Note: the PDK is modified. The flow below ran on IHP SG13G2 with a modified .lib file, in which the cells' delays, pin capacitances and power were randomly rescaled. The results are therefore not those of the original IHP SG13G2. The other PDK files (.lef, .gds, wire RC) are unchanged.

`config.mk`:
```
export PLATFORM = ihp-sg13g2
export DESIGN_NAME = occupancy_neighbourhood_reader
export DESIGN_NICKNAME = d
export VERILOG_FILES = /design/src/rtl/occupancy_pkg.sv /design/src/rtl/index_to_address.sv /design/src/rtl/occupancy_neighbourhood_reader.sv
export SDC_FILE = /design/constraint.sdc
export NUM_CORES = 1
export LEC_CHECK = 0
export ABC_CLOCK_PERIOD_IN_PS = 2550
export BUFFER_PORTS_ARGS = -buffer_cell sg13g2_buf_2
export CORE_AREA = 25 25 136 139
export CTS_BUF_LIST = sg13g2_buf_8
export DETAILED_ROUTE_END_ITERATION = 16
export DIE_AREA = 0 0 161 164
export LIB_FILES = /design/modified/sg13g2_stdcell_typ_1p20V_25C.lib
export PLACE_DENSITY = 0.82
export SKIP_CTS_REPAIR_TIMING = 1
export SYNTH_ARGS = -nofsm -noshare
export SYNTH_HDL_FRONTEND = slang
export SYNTH_SLANG_ARGS = --single-unit
```
`constraint.sdc`:
```
create_clock -name clock -period 2.55 [get_ports clock]
set_input_delay 0.1275 -clock clock [delete_from_list [all_inputs] [get_ports clock]]
set_output_delay 0.1275 -clock clock [all_outputs]
set_load 0.01 [all_outputs]
```
`src/rtl/occupancy_pkg.sv`:
```
// Shared definitions for the occupancy-grid read side.
//   GRID_X_WIDTH / GRID_Y_WIDTH : grid index widths (32 x 16 grid)
//   CELL_WIDTH                  : unsigned log-odds cell width
//   reader_state_t              : neighbourhood reader FSM states
//   clamp_inc()                 : idx+1, saturating at the last row/column
package occupancy_pkg;

  localparam int GRID_X_WIDTH = 5;
  localparam int GRID_Y_WIDTH = 4;
  localparam int CELL_WIDTH   = 8;

  typedef enum logic [1:0] {
    IDLE    = 2'd0,
    READ    = 2'd1,
    DRAIN   = 2'd2,
    RESPOND = 2'd3
  } reader_state_t;

  // Widths up to 8 bits are handled; callers zero-extend and truncate back.
  function automatic logic [7:0] clamp_inc(input logic [7:0] idx, input logic [7:0] max_idx);
    return (idx >= max_idx) ? max_idx : idx + 8'd1;
  endfunction

endpackage

```
`src/rtl/index_to_address.sv`:
```
// Grid index to linear RAM address: address = y * 2**X_WIDTH + x, i.e. {y, x}.
//   x       in  X_WIDTH          column index
//   y       in  Y_WIDTH          row index
//   address out X_WIDTH+Y_WIDTH  linear cell address
module index_to_address #(
  parameter int X_WIDTH = 5,
  parameter int Y_WIDTH = 4
) (
  input  logic [X_WIDTH-1:0]         x,
  input  logic [Y_WIDTH-1:0]         y,
  output logic [X_WIDTH+Y_WIDTH-1:0] address
);

  assign address = {y, x};

endmodule

```
`src/rtl/occupancy_neighbourhood_reader.sv`:
```
// Fetches the 2x2 neighbourhood (x,y) (x+1,y) (x,y+1) (x+1,y+1) from the
// grid RAM read port and returns the four cells plus their sum in one beat.
//   clock, reset                 sole clock; synchronous active-high reset
//   req_valid/req_ready/req_x/y  request handshake and base coordinate
//   mem_read_enable/mem_address  read strobe and address to grid RAM
//   mem_data                     RAM read data, one cycle after the strobe
//   resp_valid/resp_ready        response handshake
//   resp_c00/c10/c01/c11         corner cells
//   resp_sum                     unsigned sum of the four corners
//   resp_edge                    bit0: x+1 clamped, bit1: y+1 clamped
//
// state   | meaning
// IDLE    | ready for a request
// READ    | four reads, corner k addressed, corner k-1 captured
// DRAIN   | capture last corner, form sum and edge flags
// RESPOND | response held until resp_ready
module occupancy_neighbourhood_reader #(
  parameter int X_WIDTH    = occupancy_pkg::GRID_X_WIDTH,
  parameter int Y_WIDTH    = occupancy_pkg::GRID_Y_WIDTH,
  parameter int CELL_WIDTH = occupancy_pkg::CELL_WIDTH
) (
  input  logic                         clock,
  input  logic                         reset,
  input  logic                         req_valid,
  output logic                         req_ready,
  input  logic [X_WIDTH-1:0]           req_x,
  input  logic [Y_WIDTH-1:0]           req_y,
  output logic                         mem_read_enable,
  output logic [X_WIDTH+Y_WIDTH-1:0]   mem_address,
  input  logic [CELL_WIDTH-1:0]        mem_data,
  output logic                         resp_valid,
  input  logic                         resp_ready,
  output logic [CELL_WIDTH-1:0]        resp_c00,
  output logic [CELL_WIDTH-1:0]        resp_c10,
  output logic [CELL_WIDTH-1:0]        resp_c01,
  output logic [CELL_WIDTH-1:0]        resp_c11,
  output logic [CELL_WIDTH+1:0]        resp_sum,
  output logic [1:0]                   resp_edge
);
  import occupancy_pkg::*;

  localparam logic [X_WIDTH-1:0] X_MAX = '1;
  localparam logic [Y_WIDTH-1:0] Y_MAX = '1;
  localparam int SUM_WIDTH = CELL_WIDTH + 2;

  reader_state_t state, state_next;

  logic [1:0]                 k;
  logic [X_WIDTH-1:0]         cap_x, x_next, sel_x;
  logic [Y_WIDTH-1:0]         cap_y, y_next, sel_y;
  logic [X_WIDTH+Y_WIDTH-1:0] corner_address;

  assign x_next = X_WIDTH'(clamp_inc(8'(cap_x), 8'(X_MAX)));
  assign y_next = Y_WIDTH'(clamp_inc(8'(cap_y), 8'(Y_MAX)));

  // k order c00, c10, c01, c11: bit0 selects x+1, bit1 selects y+1.
  assign sel_x = k[0] ? x_next : cap_x;
  assign sel_y = k[1] ? y_next : cap_y;

  index_to_address #(
    .X_WIDTH (X_WIDTH),
    .Y_WIDTH (Y_WIDTH)
  ) u_index_to_address (
    .x       (sel_x),
    .y       (sel_y),
    .address (corner_address)
  );

  always_ff @(posedge clock) begin
    if (reset) state <= IDLE;
    else       state <= state_next;
  end

  always_comb begin
    state_next      = state;
    req_ready       = 1'b0;
    mem_read_enable = 1'b0;
    mem_address     = '0;
    resp_valid      = 1'b0;
    case (state)
      IDLE: begin
        req_ready = !reset;
        if (req_valid) state_next = READ;
      end
      READ: begin
        mem_read_enable = 1'b1;
        mem_address     = corner_address;
        if (k == 2'd3) state_next = DRAIN;
      end
      DRAIN: begin
        state_next = RESPOND;
      end
      RESPOND: begin
        resp_valid = 1'b1;
        if (resp_ready) state_next = IDLE;
      end
      default: state_next = IDLE;
    endcase
  end

  always_ff @(posedge clock) begin
    if (reset) begin
      k         <= '0;
      cap_x     <= '0;
      cap_y     <= '0;
      resp_c00  <= '0;
      resp_c10  <= '0;
      resp_c01  <= '0;
      resp_c11  <= '0;
      resp_sum  <= '0;
      resp_edge <= '0;
    end else begin
      case (state)
        IDLE: begin
          k <= '0;
          if (req_valid) begin
            cap_x <= req_x;
            cap_y <= req_y;
          end
        end
        READ: begin
          k <= k + 2'd1;
          // Read data trails the address by one cycle.
          case (k)
            2'd1:    resp_c00 <= mem_data;
            2'd2:    resp_c10 <= mem_data;
            2'd3:    resp_c01 <= mem_data;
            default: ;
          endcase
        end
        DRAIN: begin
          resp_c11  <= mem_data;
          resp_sum  <= SUM_WIDTH'(resp_c00) + SUM_WIDTH'(resp_c10)
                     + SUM_WIDTH'(resp_c01) + SUM_WIDTH'(mem_data);
          resp_edge <= {cap_y == Y_MAX, cap_x == X_MAX};
        end
        default: ;
      endcase
    end
  end

endmodule

```
`ihp-sg13g2_excerpts/config.mk`:
```
# Excerpt of ihp-sg13g2/config.mk
# A value set with ?= is a default, which the design's own settings replace.
export DONT_USE_CELLS += \
sg13g2_lgcp_1 \
sg13g2_sighold \
sg13g2_slgcp_1 \
sg13g2_dfrbp_2
export IO_PLACER_V ?= Metal2
export IO_PLACER_H ?= Metal3
export CORE_MARGIN ?= 17.5
export PLACE_DENSITY ?= 0.65
export MIN_ROUTING_LAYER    ?= Metal2
export MAX_ROUTING_LAYER    ?= Metal5
```
`ihp-sg13g2_excerpts/tech.lef`:
```
# Excerpt of ihp-sg13g2/lef/sg13g2_tech.lef
LAYER Metal2
  TYPE ROUTING ;
  DIRECTION VERTICAL ;
  PITCH 0.48 ;
  WIDTH 0.20 ;
END Metal2
LAYER Metal3
  TYPE ROUTING ;
  DIRECTION HORIZONTAL ;
  PITCH 0.42 ;
  WIDTH 0.20 ;
END Metal3
LAYER Metal4
  TYPE ROUTING ;
  DIRECTION VERTICAL ;
  PITCH 0.48 ;
  WIDTH 0.20 ;
END Metal4
LAYER Metal5
  TYPE ROUTING ;
  DIRECTION HORIZONTAL ;
  PITCH 0.42 ;
  WIDTH 0.20 ;
END Metal5
# Excerpt of ihp-sg13g2/lef/sg13g2_stdcell.lef
SITE CoreSite
  CLASS CORE ;
  SIZE 0.48 BY 3.78 ;
END CoreSite
```
`ihp-sg13g2_excerpts/setRC.tcl`:
```
# Excerpt of ihp-sg13g2/setRC.tcl
# Resistance in kohm and capacitance in pF, per um of wire. Final timing uses extracted values instead.
set_layer_rc -layer Metal2 -resistance 2.53519E-03 -capacitance 1.69121E-04
set_layer_rc -layer Metal3 -resistance 1.54329E-03 -capacitance 1.82832E-04
set_layer_rc -layer Metal4 -resistance 6.31424E-04 -capacitance 1.66454E-04
set_layer_rc -layer Metal5 -resistance 6.84051E-04 -capacitance 8.57431E-05
set_wire_rc -signal -resistance 2.07259E-03 -capacitance 1.73072E-04
set_wire_rc -clock -resistance 2.48603E-03 -capacitance 1.44812E-04
```
`ihp-sg13g2_excerpts/modified/cells.lib`:
```
/* Modified .lib (not the original IHP SG13G2 values) */
/* An excerpt, not the whole library; the values are the modified ones that the flow read. Cells:
   for some kinds of gate, the type with the most instances after synthesis of the first run. It
   also covers part of the worst setup path after synthesis of the first run. Delay tables are given
   for some arcs of that path, cut to the rows and columns near its slews and loads. Of an arc's
   conditions, only those that set its delay on the path are kept. Further tables are examples, with
   their first few index points only. Everything else is left out. */
/* /design/modified/sg13g2_stdcell_typ_1p20V_25C.lib (modified) */
library (sg13g2_stdcell_typ_1p20V_25C) {
  delay_model : table_lookup;
  capacitive_load_unit (1,pf);
  leakage_power_unit : "1pW";
  time_unit : "1ns";
  voltage_unit : "1V";
  nom_voltage : 1.2;
  power_lut_template (POWER_7x7ds1) {
    variable_1 : input_transition_time;
    variable_2 : total_output_net_capacitance;
  }
  lu_table_template (TIMING_DELAY_7x7ds1) {
    variable_1 : input_net_transition;
    variable_2 : total_output_net_capacitance;
  }
  power_lut_template (passive_POWER_7x1ds1) {
    variable_1 : input_transition_time;
  }
  cell (sg13g2_a21oi_1) {
    area : 9.072;
    cell_leakage_power : 107.608;
    pin (Y) {
      direction : "output";
      function : "!((A1*A2)+B1)";
      max_capacitance : 0.3;
      internal_power () {
        related_pin : "B1";
        rise_power (POWER_7x7ds1) {
          index_1 ("0.0186, 0.0966, 0.174");
          index_2 ("0.001, 0.0234");
          values ( \
            "0.00238116, 0.00285625", \
            "0.00231805, 0.00259201", \
            "0.00248156, 0.00251073" \
          );
        }
      }
    }
    pin (A1) {
      direction : "input";
      capacitance : 0.00304406;
    }
    pin (A2) {
      direction : "input";
      capacitance : 0.00307998;
    }
    pin (B1) {
      direction : "input";
      capacitance : 0.00290707;
    }
  }
  cell (sg13g2_a221oi_1) {
    area : 14.5152;
    pin (Y) {
      direction : "output";
      function : "!((A1*A2)+(B1*B2)+C1)";
      max_capacitance : 0.3;
      timing () {
        related_pin : "B1";
        timing_sense : negative_unate;
        timing_type : combinational;
        when : "(A1 * !A2 * B2 * !C1)";
        cell_rise (TIMING_DELAY_7x7ds1) {
          index_1 ("0.0186, 0.0966");
          index_2 ("0.001, 0.0234");
          values ( \
            "0.0868464, 0.269571", \
            "0.111116, 0.296615" \
          );
        }
      }
    }
    pin (A1) {
      direction : "input";
      capacitance : 0.00299622;
    }
    pin (A2) {
      direction : "input";
      capacitance : 0.00303249;
    }
    pin (B1) {
      direction : "input";
      capacitance : 0.00295378;
    }
    pin (B2) {
      direction : "input";
      capacitance : 0.0030508;
    }
    pin (C1) {
      direction : "input";
      capacitance : 0.00288446;
    }
  }
  cell (sg13g2_and2_1) {
    area : 9.072;
    cell_leakage_power : 141.738;
    pin (X) {
      direction : "output";
      function : "(A*B)";
      max_capacitance : 0.3;
    }
    pin (A) {
      direction : "input";
      capacitance : 0.00216118;
    }
    pin (B) {
      direction : "input";
      capacitance : 0.0021557;
    }
  }
  cell (sg13g2_and3_1) {
    area : 12.7008;
    pin (X) {
      direction : "output";
      function : "(A*B*C)";
      max_capacitance : 0.3;
      timing () {
        related_pin : "B";
        timing_sense : positive_unate;
        timing_type : combinational;
        cell_fall (TIMING_DELAY_7x7ds1) {
          index_1 ("0.0186, 0.0966");
          index_2 ("0.001, 0.0234, 0.039");
          values ( \
            "0.0597485, 0.112203, 0.144284", \
            "0.0932732, 0.146681, 0.17879" \
          );
        }
      }
    }
    pin (A) {
      direction : "input";
      capacitance : 0.00215536;
    }
    pin (B) {
      direction : "input";
      capacitance : 0.00213725;
    }
    pin (C) {
      direction : "input";
      capacitance : 0.00214411;
    }
  }
  cell (sg13g2_buf_1) {
    area : 7.2576;
    cell_leakage_power : 100.388;
    pin (X) {
      direction : "output";
      function : "A";
      max_capacitance : 0.3;
    }
    pin (A) {
      direction : "input";
      capacitance : 0.00176544;
    }
  }
  cell (sg13g2_buf_4) {
    area : 14.5152;
    pin (X) {
      direction : "output";
      function : "A";
      max_capacitance : 1.2;
      timing () {
        related_pin : "A";
        timing_sense : positive_unate;
        timing_type : combinational;
        cell_fall (TIMING_DELAY_7x7ds1) {
          index_1 ("0.0186, 0.0966");
          index_2 ("0.001, 0.0936, 0.156");
          values ( \
            "0.0530779, 0.107649, 0.13775", \
            "0.0848683, 0.140297, 0.170531" \
          );
        }
      }
    }
    pin (A) {
      direction : "input";
      capacitance : 0.00288768;
    }
  }
  cell (sg13g2_dfrbpq_1) {
    area : 48.9888;
    cell_leakage_power : 612.619;
    pin (Q) {
      direction : "output";
      function : "IQ";
      max_capacitance : 0.3;
      timing () {
        related_pin : "CLK";
        timing_sense : non_unate;
        timing_type : rising_edge;
        cell_rise (TIMING_DELAY_7x7ds1) {
          index_1 ("0.0186, 0.0966");
          index_2 ("0.001, 0.0234, 0.039, 0.0648");
          values ( \
            "0.148496, 0.210478, 0.251628, 0.319905", \
            "0.184189, 0.246717, 0.287977, 0.355914" \
          );
        }
      }
    }
    pin (CLK) {
      direction : "input";
      capacitance : 0.0026312;
      internal_power () {
        rise_power (passive_POWER_7x1ds1) {
          index_1 ("0.0186, 0.0966, 0.174");
          values ( \
            "0.0104945, 0.0101275, 0.0101526" \
          );
        }
      }
    }
    pin (D) {
      direction : "input";
      capacitance : 0.00134864;
    }
    pin (RESET_B) {
      direction : "input";
      capacitance : 0.00483233;
    }
    ff (IQ,IQN) {
      clear : "RESET_B'";
      clocked_on : "CLK";
      next_state : "D";
    }
  }
  cell (sg13g2_inv_1) {
    area : 5.4432;
    cell_leakage_power : 48.5125;
    pin (Y) {
      direction : "output";
      function : "!(A)";
      max_capacitance : 0.3;
      timing () {
        related_pin : "A";
        timing_sense : negative_unate;
        timing_type : combinational;
        cell_rise (TIMING_DELAY_7x7ds1) {
          index_1 ("0.0186, 0.0966, 0.174");
          index_2 ("0.001, 0.0234");
          values ( \
            "0.0213873, 0.0882928", \
            "0.0414267, 0.132474", \
            "0.0514377, 0.167471" \
          );
        }
      }
    }
    pin (A) {
      direction : "input";
      capacitance : 0.00332624;
    }
  }
  cell (sg13g2_mux2_1) {
    area : 18.144;
    cell_leakage_power : 335.021;
    pin (X) {
      direction : "output";
      function : "(!S*A0)+(S*A1)";
      max_capacitance : 0.3;
      timing () {
        related_pin : "S";
        timing_sense : negative_unate;
        timing_type : combinational;
        when : "(A0 * !A1)";
        cell_fall (TIMING_DELAY_7x7ds1) {
          index_1 ("0.0186, 0.0966, 0.174");
          index_2 ("0.001, 0.0234, 0.039");
          values ( \
            "0.124746, 0.184216, 0.21673", \
            "0.154793, 0.214197, 0.246821", \
            "0.173939, 0.233238, 0.265996" \
          );
        }
      }
    }
    pin (A0) {
      direction : "input";
      capacitance : 0.00228005;
    }
    pin (A1) {
      direction : "input";
      capacitance : 0.00236538;
    }
    pin (S) {
      direction : "input";
      capacitance : 0.00414125;
    }
  }
  cell (sg13g2_nand2_1) {
    area : 7.2576;
    cell_leakage_power : 96.6823;
    pin (Y) {
      direction : "output";
      function : "!(A*B)";
      max_capacitance : 0.3;
      timing () {
        related_pin : "A";
        timing_sense : negative_unate;
        timing_type : combinational;
        cell_rise (TIMING_DELAY_7x7ds1) {
          index_1 ("0.0186, 0.0966, 0.174");
          index_2 ("0.001, 0.0234");
          values ( \
            "0.0204462, 0.0781743", \
            "0.039335, 0.116562", \
            "0.0487614, 0.146977" \
          );
        }
      }
      internal_power () {
        related_pin : "B";
        rise_power (POWER_7x7ds1) {
          index_1 ("0.0186, 0.0966, 0.174");
          index_2 ("0.001, 0.0234");
          values ( \
            "0.00174552, 0.00187754", \
            "0.00160901, 0.00175573", \
            "0.00171311, 0.00170054" \
          );
        }
      }
    }
    pin (A) {
      direction : "input";
      capacitance : 0.00245304;
    }
    pin (B) {
      direction : "input";
      capacitance : 0.0025314;
    }
  }
  cell (sg13g2_nor2_1) {
    area : 7.2576;
    cell_leakage_power : 57.2172;
    pin (Y) {
      direction : "output";
      function : "!(A+B)";
      max_capacitance : 0.3;
    }
    pin (A) {
      direction : "input";
      capacitance : 0.00304068;
    }
    pin (B) {
      direction : "input";
      capacitance : 0.00291906;
    }
  }
  cell (sg13g2_nor3_2) {
    area : 16.3296;
    pin (Y) {
      direction : "output";
      function : "!(A+B+C)";
      max_capacitance : 0.6;
      timing () {
        related_pin : "A";
        timing_sense : negative_unate;
        timing_type : combinational;
        cell_rise (TIMING_DELAY_7x7ds1) {
          index_1 ("0.0186, 0.0966");
          index_2 ("0.001, 0.0468");
          values ( \
            "0.0565545, 0.222356", \
            "0.0768612, 0.244516" \
          );
        }
      }
    }
    pin (A) {
      direction : "input";
      capacitance : 0.00575969;
    }
    pin (B) {
      direction : "input";
      capacitance : 0.0057518;
    }
    pin (C) {
      direction : "input";
      capacitance : 0.00557185;
    }
  }
  cell (sg13g2_o21ai_1) {
    area : 9.072;
    cell_leakage_power : 177.296;
    pin (Y) {
      direction : "output";
      function : "!((A1+A2)*B1)";
      max_capacitance : 0.3;
      timing () {
        related_pin : "B1";
        timing_sense : negative_unate;
        timing_type : combinational;
        when : "(!A1 * A2)";
        cell_rise (TIMING_DELAY_7x7ds1) {
          index_1 ("0.0186, 0.0966");
          index_2 ("0.001, 0.0234");
          values ( \
            "0.0288324, 0.114249", \
            "0.0549912, 0.161982" \
          );
        }
      }
    }
    pin (A1) {
      direction : "input";
      capacitance : 0.00337155;
    }
    pin (A2) {
      direction : "input";
      capacitance : 0.0033406;
    }
    pin (B1) {
      direction : "input";
      capacitance : 0.00320963;
    }
  }
  cell (sg13g2_or2_1) {
    area : 9.072;
    cell_leakage_power : 89.6181;
    pin (X) {
      direction : "output";
      function : "(A+B)";
      max_capacitance : 0.3;
      timing () {
        related_pin : "A";
        timing_sense : positive_unate;
        timing_type : combinational;
        cell_rise (TIMING_DELAY_7x7ds1) {
          index_1 ("0.0186, 0.0966");
          index_2 ("0.001, 0.0234");
          values ( \
            "0.0496027, 0.10766", \
            "0.0823068, 0.140825" \
          );
        }
      }
    }
    pin (A) {
      direction : "input";
      capacitance : 0.00239469;
    }
    pin (B) {
      direction : "input";
      capacitance : 0.00222821;
    }
  }
  cell (sg13g2_tiehi) {
    area : 7.2576;
    cell_leakage_power : 47.6142;
    pin (L_HI) {
      direction : "output";
      function : "1";
    }
  }
  cell (sg13g2_xnor2_1) {
    area : 14.5152;
    cell_leakage_power : 233.72;
    pin (Y) {
      direction : "output";
      function : "!(A^B)";
      max_capacitance : 0.3;
      timing () {
        related_pin : "A";
        timing_sense : non_unate;
        timing_type : combinational;
        cell_rise (TIMING_DELAY_7x7ds1) {
          index_1 ("0.0966, 0.174");
          index_2 ("0.001, 0.0234, 0.039");
          values ( \
            "0.0663696, 0.177052, 0.250192", \
            "0.0802282, 0.199557, 0.273329" \
          );
        }
      }
    }
    pin (A) {
      direction : "input";
      capacitance : 0.00612775;
    }
    pin (B) {
      direction : "input";
      capacitance : 0.00554626;
    }
  }
}
```
Results with the modified .lib:
==> Cells and area after synthesis of the first run, for the excerpt's cell types <==
{ "synth_cell_usage": {"columns": ["cell_type", "count", "total_area_um2"], "rows": [
  ["nand2_1", 122, 885.4],
  ["a21oi_1", 73, 662.3],
  ["dfrbpq_1", 57, 2792.4],
  ["buf_1", 37, 268.5],
  ["xnor2_1", 31, 450.0],
  ["nor2_1", 31, 225.0],
  ["o21ai_1", 30, 272.2],
  ["inv_1", 15, 81.6],
  ["and2_1", 8, 72.6],
  ["mux2_1", 6, 108.9],
  ["a221oi_1", 6, 87.1],
  ["or2_1", 6, 54.4],
  ["and3_1", 4, 50.8],
  ["nor3_2", 1, 16.3],
  ["buf_4", 1, 14.5],
  ["tiehi", 1, 7.3],
  ["types not in the excerpt (15)", 82, 959.7],
  ["all cells", 511, 7008.9]
]} }

==> Slew, load and delay along the worst setup path after synthesis of the first run <==
No wires, ideal clock.
{ "synth_launch": {"path_kind": "flip-flop to flip-flop", "launch_clock_arrival_ns": 0.0000} }
{ "synth_path_arcs": {"columns": ["cell_type", "arc", "edge_in_out", "in_slew_ns", "load_pF", "cell_delay_ns"], "rows": [
  ["dfrbpq_1", "CLK -> Q", "rise -> rise", 0.0000, 0.0244, 0.2044],
  ["xor2_1", "B -> X", "rise -> rise", 0.1017, 0.0117, 0.1378],
  ["xnor2_1", "A -> Y", "rise -> rise", 0.1005, 0.0175, 0.1491],
  ["mux2_1", "S -> X", "rise -> fall", 0.1420, 0.0030, 0.1712],
  ["a221oi_1", "B1 -> Y", "fall -> rise", 0.0319, 0.0128, 0.1875],
  ["a22oi_1", "A1 -> Y", "rise -> fall", 0.2065, 0.0042, 0.1100],
  ["and3_1", "B -> X", "fall -> fall", 0.0753, 0.0028, 0.0883],
  ["buf_4", "A -> X", "fall -> fall", 0.0207, 0.0204, 0.0654],
  ["a221oi_1", "B2 -> Y", "fall -> rise", 0.0260, 0.0114, 0.1843],
  ["a22oi_1", "A2 -> Y", "rise -> fall", 0.1906, 0.0058, 0.1160],
  ["nor3_2", "A -> Y", "fall -> rise", 0.0757, 0.0065, 0.0914],
  ["mux2_1", "S -> X", "rise -> fall", 0.0669, 0.0031, 0.1490],
  ["o21ai_1", "B1 -> Y", "fall -> rise", 0.0322, 0.0013, 0.0348]
]} }
{ "synth_capture": {"arrival_ns": 1.6890, "t_required_ns": 2.4275, "path_slack_ns": 0.7385} }

Results with the modified .lib:
==> results of run 1 <==
logic make-up (layout without fill, tap and decap cells):
logic type	Yosys count	count (layout)	share of synthesized area
AO/OA/AOI/OAI	121	121	0.166
XOR/XNOR	40	40	0.0828
buffers and inverters	59	141	0.0722
flip-flops	57	57	0.398
multiplexers	6	6	0.0155
other	1	57	0.00104
AND/OR/NAND/NOR	227	227	0.264
worst paths after layout:
kind,end,slack [ns],cells after the start
max,resp_sum[7],0.51,11
min,resp_sum[9],0.1,2
max reg2reg,resp_sum[7],0.51,11
min reg2reg,resp_sum[4],0.27,2
area by class of cell:
type / instances / area share
Clock buffer: 17 / 0.0483
Clock inverter: 7 / 0.00459
Inverter: 15 / 0.00983
Multi-Input combinational cell: 394 / 0.446
Sequential cell: 57 / 0.336
Tie cell: 57 / 0.0498
Timing Repair Buffer: 102 / 0.106
registers in the layout (all words and copies together) (netlist names), 4 cells and up:
register  count
resp_c01      8
cap_x         5
resp_sum     10
resp_c10      8
resp_c00      8
cap_y         4
resp_c11      8
routing by layer:
metal,GRT usage,vias to the layer above,part of all wire,routed length (um)
Metal3,0.114,130,0.41,5950
Metal5,0,-,0.0025,36
Metal2,0.207,1647,0.54,7820
Metal4,0.00122,6,0.050,721
Metal1,-,1953,-,-
placed cells by master, fill, tap and decap left out, drive strengths merged:
master	count
a21oi	73
nand3b	3
or2	6
a22oi	4
a221oi	6
dfrbpq	57
or3	5
a21o	8
tiehi	57
nor3	15
nand3	15
nand2b	9
and2	8
inv	22
xnor2	31
mux2	6
xor2	9
buf	119
and3	4
nor2	31
nand4	1
and4	2
nor2b	5
nand2	123
o21ai	30
stage by stage:
stage / hold WS, ns / cell area (um^2) / power, mW / utilization / cells
finish: 0.0953 / 8310 / 2.04 / 0.687 / 649
global route: 0.0849 / 8310 / 2.12 / 0.687 / 649
CTS: 0.0849 / 8310 / 2.05 / 0.687 / 649
detailed placement: 0.267 / 7870 / 1.32 / 0.650 / 625
global placement: 0.258 / 7870 / 1.31 / 0.650 / 625
floorplan: 0.223 / 7420 / 1.28 / - / 567
power by group through the flow:
stage / logic, mW / registers, mW / clock network [mW]
global placement: 0.128 / 1.19 / 0
detailed placement: 0.132 / 1.19 / 0
global route: 0.152 / 1.18 / 0.784
finish: 0.135 / 1.18 / 0.725
floorplan: 0.103 / 1.18 / 0
CTS: 0.133 / 1.18 / 0.741
==> out/metrics.yaml, run 1 <==
critical_path:
  startpoint_type: "flip-flop"
  cp_slowest_stage_delay_ns: 0.24
  crit_start: "resp_c10[1]"
  crit_type: "reg -> reg"
  worstPathCellList: "xor2_1, xnor2_1, mux2_1, a221oi_1, o21ai_1, and3_1, a221oi_1, nand2_2, mux2_1, a21o_1, nand3_1"
  slowest_stage: "a221oi_1"
  cp_data_required_time_ns: 2.60
  crit_fanout: 6
  endpoint_kind: "flip-flop"
  crit_arrival_ns: 2.09
  path_buf_inv: 0
  reg2reg_from: "resp_c10[1]"
  crit_family: "compound AO/OA/AOI/OAI gates"
grt:
  grt_max_degree: 17
  grt_pass1_wl_um: 23200
  grt_antenna_before_repair: 0
  grt.overflow.total: 0
  grt_pass1_vias: 3652
  grt_util_all_layers: 0.0775
sta:
  finalSetupTns_ns: 0
  layout_min_cycle_time_ns: 2.04
  setup_violations: 0
  hold_violations: 0
  layout_setup_ws_ns: 0.508
  fin_crit_sh: 0.801
  relSlewSlack: 0.780
  fin_skew_ns: 0.00674
  worst_pin_slew_ns: 0.552
  drv_fanout: 1
  clock.fmax_mhz: 490
  rsz0062_at_grt: "no"
  drv_slew: 0
synth:
  yosysTopAreaCellShare: 0.398
  synthTopCellsByArea: "dfrbpq_1 (40%), nand2_1 (13%), a21oi_1 (9.4%)"
  synth_ff_type: "dfrbpq_1"
  syn-instance-count: 511
  synth.distinct_cells: 31
  yosysMostFrequentCell: "nand2_1"
  synth-seq-cells: 57
  synth.largest_area_cell: "dfrbpq_1"
  synth_common_cells: "nand2_1 (122), a21oi_1 (73), dfrbpq_1 (57), buf_1 (37)"
  seq_area_frac_synth: 0.398
  synth.avg_cell_area_um2: 13.7
  syn_area_um2: 7010
  ys_warn_count: 1
detailed_routing:
  detail-route-antenna-nets: 0
  viasPerCell: 5.76
  remaining_drc_errors: 0
  wire_per_inst_um: 22.4
  firstDrtPassIters: 4
  routed_wl_um: 14500
  drtIter0Drc: 265
  vias: 3736
floorplan:
  core_um2: 12100
  rows: 29
  die_h_um: 164
  num_tap_cells: 0
  num_io_pins: 77
  die_w_um: 161
  start_util: 0.579
  die_area_um2: 26400
finish:
  multi_input_area_um2: 3700
  seq_area_um2: 2790
  syn_to_final_growth_pct: 18.5
  drive_gt1_frac: 0.146
  diodes: 0
  nFillCells: 637
  nets: 665
power:
  swShare: 0.170
  power_density_nw_per_um2: 245
  switchingPower_mw: 0.346
  seq_power_share: 0.578
  irDropWorstVdd_uv: 2810
  intPower_mw: 1.69
  p_clk_frac: 0.356
  comb_power_share: 0.066
  leakage_nw: 247
clock_network:
  tritoncts: "done"
  ctsLongestPathBuffers: 2
  clock-sinks: 57
  root_buffer: "buf_8"
  numCtsBuffers: 17
  clk_pin_slew_ns: 0.02
  insertion_delay_ns: 0.17
  h-tree-depth: 4
run_status:
  status: "finished with violations"
  violations: "fanout limit"
place:
  gp_congestion: 0.512
  dpl_worst_slack_ns: 0.558
  dpl.hpwl_um: 11600
  place.port_buffers: 76
hold_path:
  min-delay-path-class: "in -> reg"
  min_from: "reset"
run:
  maxCapViolations: 0
Note: power is estimated with default switching activity, not from simulation.
==> inputs of run 2 (changes only) <==
ABC_CLOCK_PERIOD_IN_PS = 1800   (was 2550)
CORE_AREA = 25 25 141 144   (was 25 25 136 139)
DIE_AREA = 0 0 166 169   (was 0 0 161 164)
PLACE_DENSITY = 0.79   (was 0.82)
clock period = 1.8 ns   (was 2.55 ns; I/O delays follow)
Results with the modified .lib:
==> run 2 against run 1 <==
  * The flow finishes with violations (fanout limit, setup timing)
  * Via count fell by 2.6%
  * Sequential power increased by 42%
  * Worst setup slack lost 0.57 ns
  * Critical path type unchanged
  * Power is 42% higher
  * Critical path depth unchanged
  * Largest cell class unchanged
  * Count of clock-buffer cells in the layout stayed put
  * Register-to-register slack worse by 0.57 ns
  * Combinational power is 45% higher
  * First-iteration DRC count shrank 44%
  * Sequential share of layout area fell by 0.52 points
  * Worst hold slack worse by 0.020 ns
==> out/metrics.yaml, run 2 (synthesized netlist as in run 1, its figures left out) <==
run_status:
  status: "finished with violations"
  violations: "fanout limit, setup timing"
clock_network:
  root_buffer: "buf_8"
  ctsLongestPathBuffers: 2
  h-tree-depth: 4
  insertion_delay_ns: 0.17
  numCtsBuffers: 17
  tritoncts: "done"
  clock-sinks: 57
  clk_pin_slew_ns: 0.02
finish:
  drive_gt1_frac: 0.150
  final_cell_mix: "nand2_1 (122), buf_2 (78), a21oi_1 (73)"
  nets: 682
  syn_to_final_growth_pct: 20.5
  stdcell_count: 666
  final_common_cell: "nand2_1"
  largest_reg_flops: 10
  diodes: 0
  largest-register: "resp_sum"
detailed_routing:
  viasPerCell: 5.47
  detail-route-antenna-nets: 0
  remaining_drc_errors: 0
  routed_wl_um: 14300
  vias: 3640
  drtIter0Drc: 148
  firstDrtPassIters: 4
  wire_per_inst_um: 21.5
critical_path:
  endpoint_kind: "flip-flop"
  crit_type: "reg -> reg"
  cp_data_required_time_ns: 1.84
  startpoint_type: "flip-flop"
  crit_fanout: 4
  crit_arrival_ns: 1.90
sta:
  layout_setup_ws_ns: -0.0592
  fin_skew_ns: 0.00666
  layout_min_cycle_time_ns: 1.86
  fin_crit_sh: 1.03
  rsz0062_at_grt: "yes"
  hold_violations: 0
  relSlewSlack: 0.819
  whs_ns: 0.0748
  worst_pin_slew_ns: 0.454
  clock.fmax_mhz: 538
  drv_slew: 0
  drv_fanout: 1
  setup_violations: 3
floorplan:
  die_w_um: 166
  rows: 31
  num_tap_cells: 0
  die_area_um2: 28100
  die_h_um: 169
  num_io_pins: 77
  start_util: 0.519
  core_um2: 13500
place:
  dp_cells: 634
  gp_congestion: 0.505
  place.port_buffers: 76
  dpl.hpwl_um: 11500
power:
  report.power.total_mw: 2.89
  irDropWorstVdd_uv: 7000
  power_density_nw_per_um2: 342
  leakage_nw: 316
run:
  maxCapViolations: 0
grt:
  busiest_layer: "Metal2"
  grt_max_degree: 17
  gr-usage-metal2: 0.188
  grt.overflow.total: 0
  metal3_usage: 0.103
  grt_antenna_before_repair: 0
  grt_pass1_wl_um: 22900
  grt_util_all_layers: 0.0703
  grt_use_metal4: 0
  grt_pass1_vias: 3607
hold_path:
  min-delay-path-class: "in -> reg"
==> run 2: cell types whose count changed in the layout (fill, tap and decap cells not counted), sizes merged <==
cell / change
buf: +17
==> run 2: layout make-up <==
cell class,instances,area (um^2)
Inverter,15,81.6
Tie cell,57,414
Clock inverter,7,38.1
Sequential cell,57,2790
Fill cell,729,5050
Clock buffer,17,401
Multi-Input combinational cell,394,3710
Timing Repair Buffer,119,1010
==> run 2: path summary, 6_finish.rpt <==
check / cells after the start / slack, ns / start / end
setup reg to reg: 11 / -0.06 / resp_c10[1] / resp_sum[8]
hold reg to reg: 2 / 0.27 / resp_sum[1] / resp_sum[1]
setup / recovery: 11 / -0.06 / resp_c10[1] / resp_sum[8]
hold / removal: 2 / 0.07 / reset / resp_sum[6]
==> run 2: routing by layer <==
layer	wire [um]	share of wire
Metal5	0	0
Metal4	489	0.034
Metal3	5930	0.41
Metal2	7900	0.55
==> run 2: power by group <==
| part | switching (mW) | internal (mW) | total [mW] |
|---|---|---|---|
| clock | 0.357 | 0.669 | 1.03 |
| combinational | 0.120 | 0.0761 | 0.196 |
| sequential | 0.0129 | 1.66 | 1.67 |
==> run 2: critical path, cell delays in order, from the launching register on <==
cell and delay (ns):
dfrbpq_2 0.17, xor2_1 0.12, xnor2_1 0.11, mux2_1 0.16, a221oi_1 0.25, a22oi_1 0.15
and3_2 0.13, a221oi_1 0.22, a22oi_1 0.13, nor3_2 0.10, mux2_1 0.15, o21ai_1 0.04
==> run 2: through the flow <==
step | utilization | cell area, um^2 | setup WS [ns] | setup TNS [ns]
after global placement | 0.588 | 7930 | -0.00393 | -0.00393
after CTS | 0.620 | 8370 | -0.0935 | -0.238
after detailed placement | 0.588 | 7930 | -0.0955 | -0.243
final | 0.626 | 8440 | -0.0592 | -0.128
after floorplan | - | 7430 | 0.00136 | 0
after global routing | 0.626 | 8440 | -0.160 | -0.609
==> inputs of run 3 (changes only) <==
CORE_AREA = 25 25 145 148   (was 25 25 141 144)
DIE_AREA = 0 0 170 173   (was 0 0 166 169)
PLACE_DENSITY = 0.75   (was 0.79)
Results with the modified .lib:
==> run 3 against run 2 <==
  * The flow finishes with violations (fanout limit)
  * Non-clock buffer count shrank 1
  * Core utilization shrank 4.1 points
  * Count of clock-buffer cells in the layout is the same
  * Critical path type unchanged
  * Global-route usage shrank 0.25 points
  * Design area is essentially flat
  * Sequential share of layout area is essentially flat
  * Clock skew shrank 0.0018 ns
  * Combinational power is essentially flat
  * Critical endpoint unchanged
==> out/metrics.yaml, run 3 (synthesized netlist as in run 1, its figures left out) <==
power:
  swShare: 0.169
  switchingPower_mw: 0.489
  comb_power_share: 0.068
  p_clk_frac: 0.355
  report.power.total_mw: 2.89
  seq_power_share: 0.577
  leakage_nw: 361
  intPower_mw: 2.40
  irDropWorstVdd_uv: 6260
  power_density_nw_per_um2: 342
sta:
  fin_crit_sh: 0.967
  drv_slew: 0
  relSlewSlack: 0.790
  drv_fanout: 1
  clock.fmax_mhz: 575
  rsz0062_at_grt: "yes"
  layout_setup_ws_ns: 0.0594
  hold_violations: 0
  worst_pin_slew_ns: 0.526
  whs_ns: 0.0684
  setup_violations: 0
  layout_min_cycle_time_ns: 1.74
  finalSetupTns_ns: 0
  fin_skew_ns: 0.00484
floorplan:
  die_area_um2: 29400
  rows: 32
  core_um2: 14500
  die_w_um: 170
  start_util: 0.485
  num_io_pins: 77
  die_h_um: 173
  num_tap_cells: 0
place:
  place.port_buffers: 76
  placed_area_um2: 7930
  dp_cells: 633
  dpl.hpwl_um: 11600
  dpl_worst_slack_ns: 0.0162
  gp_congestion: 0.509
finish:
  drive_gt1_frac: 0.158
  design_area_um2: 8450
  multi_input_area_um2: 3720
  final_cell_mix: "nand2_1 (122), buf_2 (82), a21oi_1 (72)"
  syn_to_final_growth_pct: 20.6
  largest_reg_flops: 10
  nets: 681
  final_util: 0.584
  nFillCells: 813
  seq_area_um2: 2790
  stdcell_count: 665
  largest-register: "resp_sum"
  diodes: 0
  final_common_cell: "nand2_1"
clock_network:
  h-tree-depth: 4
  numCtsBuffers: 17
  tritoncts: "done"
  ctsLongestPathBuffers: 2
  clock-sinks: 57
  clk_pin_slew_ns: 0.02
  root_buffer: "buf_8"
  insertion_delay_ns: 0.17
detailed_routing:
  viasPerCell: 5.56
  routed_wl_um: 14500
  firstDrtPassIters: 4
  detail-route-antenna-nets: 0
  remaining_drc_errors: 0
  wire_per_inst_um: 21.7
  vias: 3696
  drtIter0Drc: 205
run_status:
  violations: "fanout limit"
  status: "finished with violations"
critical_path:
  cp_data_required_time_ns: 1.85
  endpoint_kind: "flip-flop"
  reg2reg_depth: 12
  crit_fanout: 6
  r2r_slack_ns: 0.06
  crit_type: "reg -> reg"
  startpoint_type: "flip-flop"
  crit_arrival_ns: 1.79
hold_path:
  min-delay-path-class: "in -> reg"
  holdPathStages: 3
grt:
  grt.overflow.total: 0
  grt_pass1_wl_um: 22900
  grt_util_all_layers: 0.0678
  grt_antenna_before_repair: 0
  grt_pass1_vias: 3588
  grt_max_degree: 17
run:
  maxCapViolations: 0
-- run 3: changes by cell type in the layout (fill, tap and decap cells not counted) --
cell	delta
buf_1	-5
buf_2	+4
a21oi_1	-1
a21oi_2	+1
-- run 3: power groups by stage --
stage	Clock (mW)	Sequential [mW]	Combinational, mW
finish	1.02	1.67	0.196
global route	1.09	1.67	0.221
CTS	1.04	1.67	0.191
detailed placement	0	1.68	0.190
global placement	0	1.68	0.185
floorplan	0	1.67	0.146
-- run 3: routing by layer --
metal	global-route usage	part of all wire	wire length, um	vias to the layer above
Metal1	-	-	-	1989
Metal2	0.180	0.56	8040	1621
Metal3	0.0995	0.41	5990	86
Metal4	0	0.030	437	0
Metal5	0	0	0	-
-- run 3: path summary, 6_finish.rpt --
| path | from | end |
|---|---|---|
| min reg2reg | resp_sum[2] | resp_sum[2] |
| max | resp_c10[1] | resp_sum[8] |
| max reg2reg | resp_c10[1] | resp_sum[8] |
| min | req_x[4] | cap_x[4] |
-- run 3: area by class of cell --
class,instances,area share
sequential,57,0.331
clock buffer,17,0.0475
multi-input combinational,394,0.440
tie,57,0.0490
timing repair buffer,118,0.119
inverter,15,0.00966
clock inverter,7,0.00451
-- run 3: worst max-delay path: stages (launching register included) --
cell and delay [ns]:
dfrbpq_2 0.17, xor2_1 0.13, xnor2_1 0.11, mux2_1 0.16, a221oi_1 0.19, o21ai_1 0.14
and3_2 0.12, a221oi_1 0.14, buf_2 0.10, a21oi_1 0.07, nor3_2 0.10, mux2_1 0.16
o21ai_1 0.04
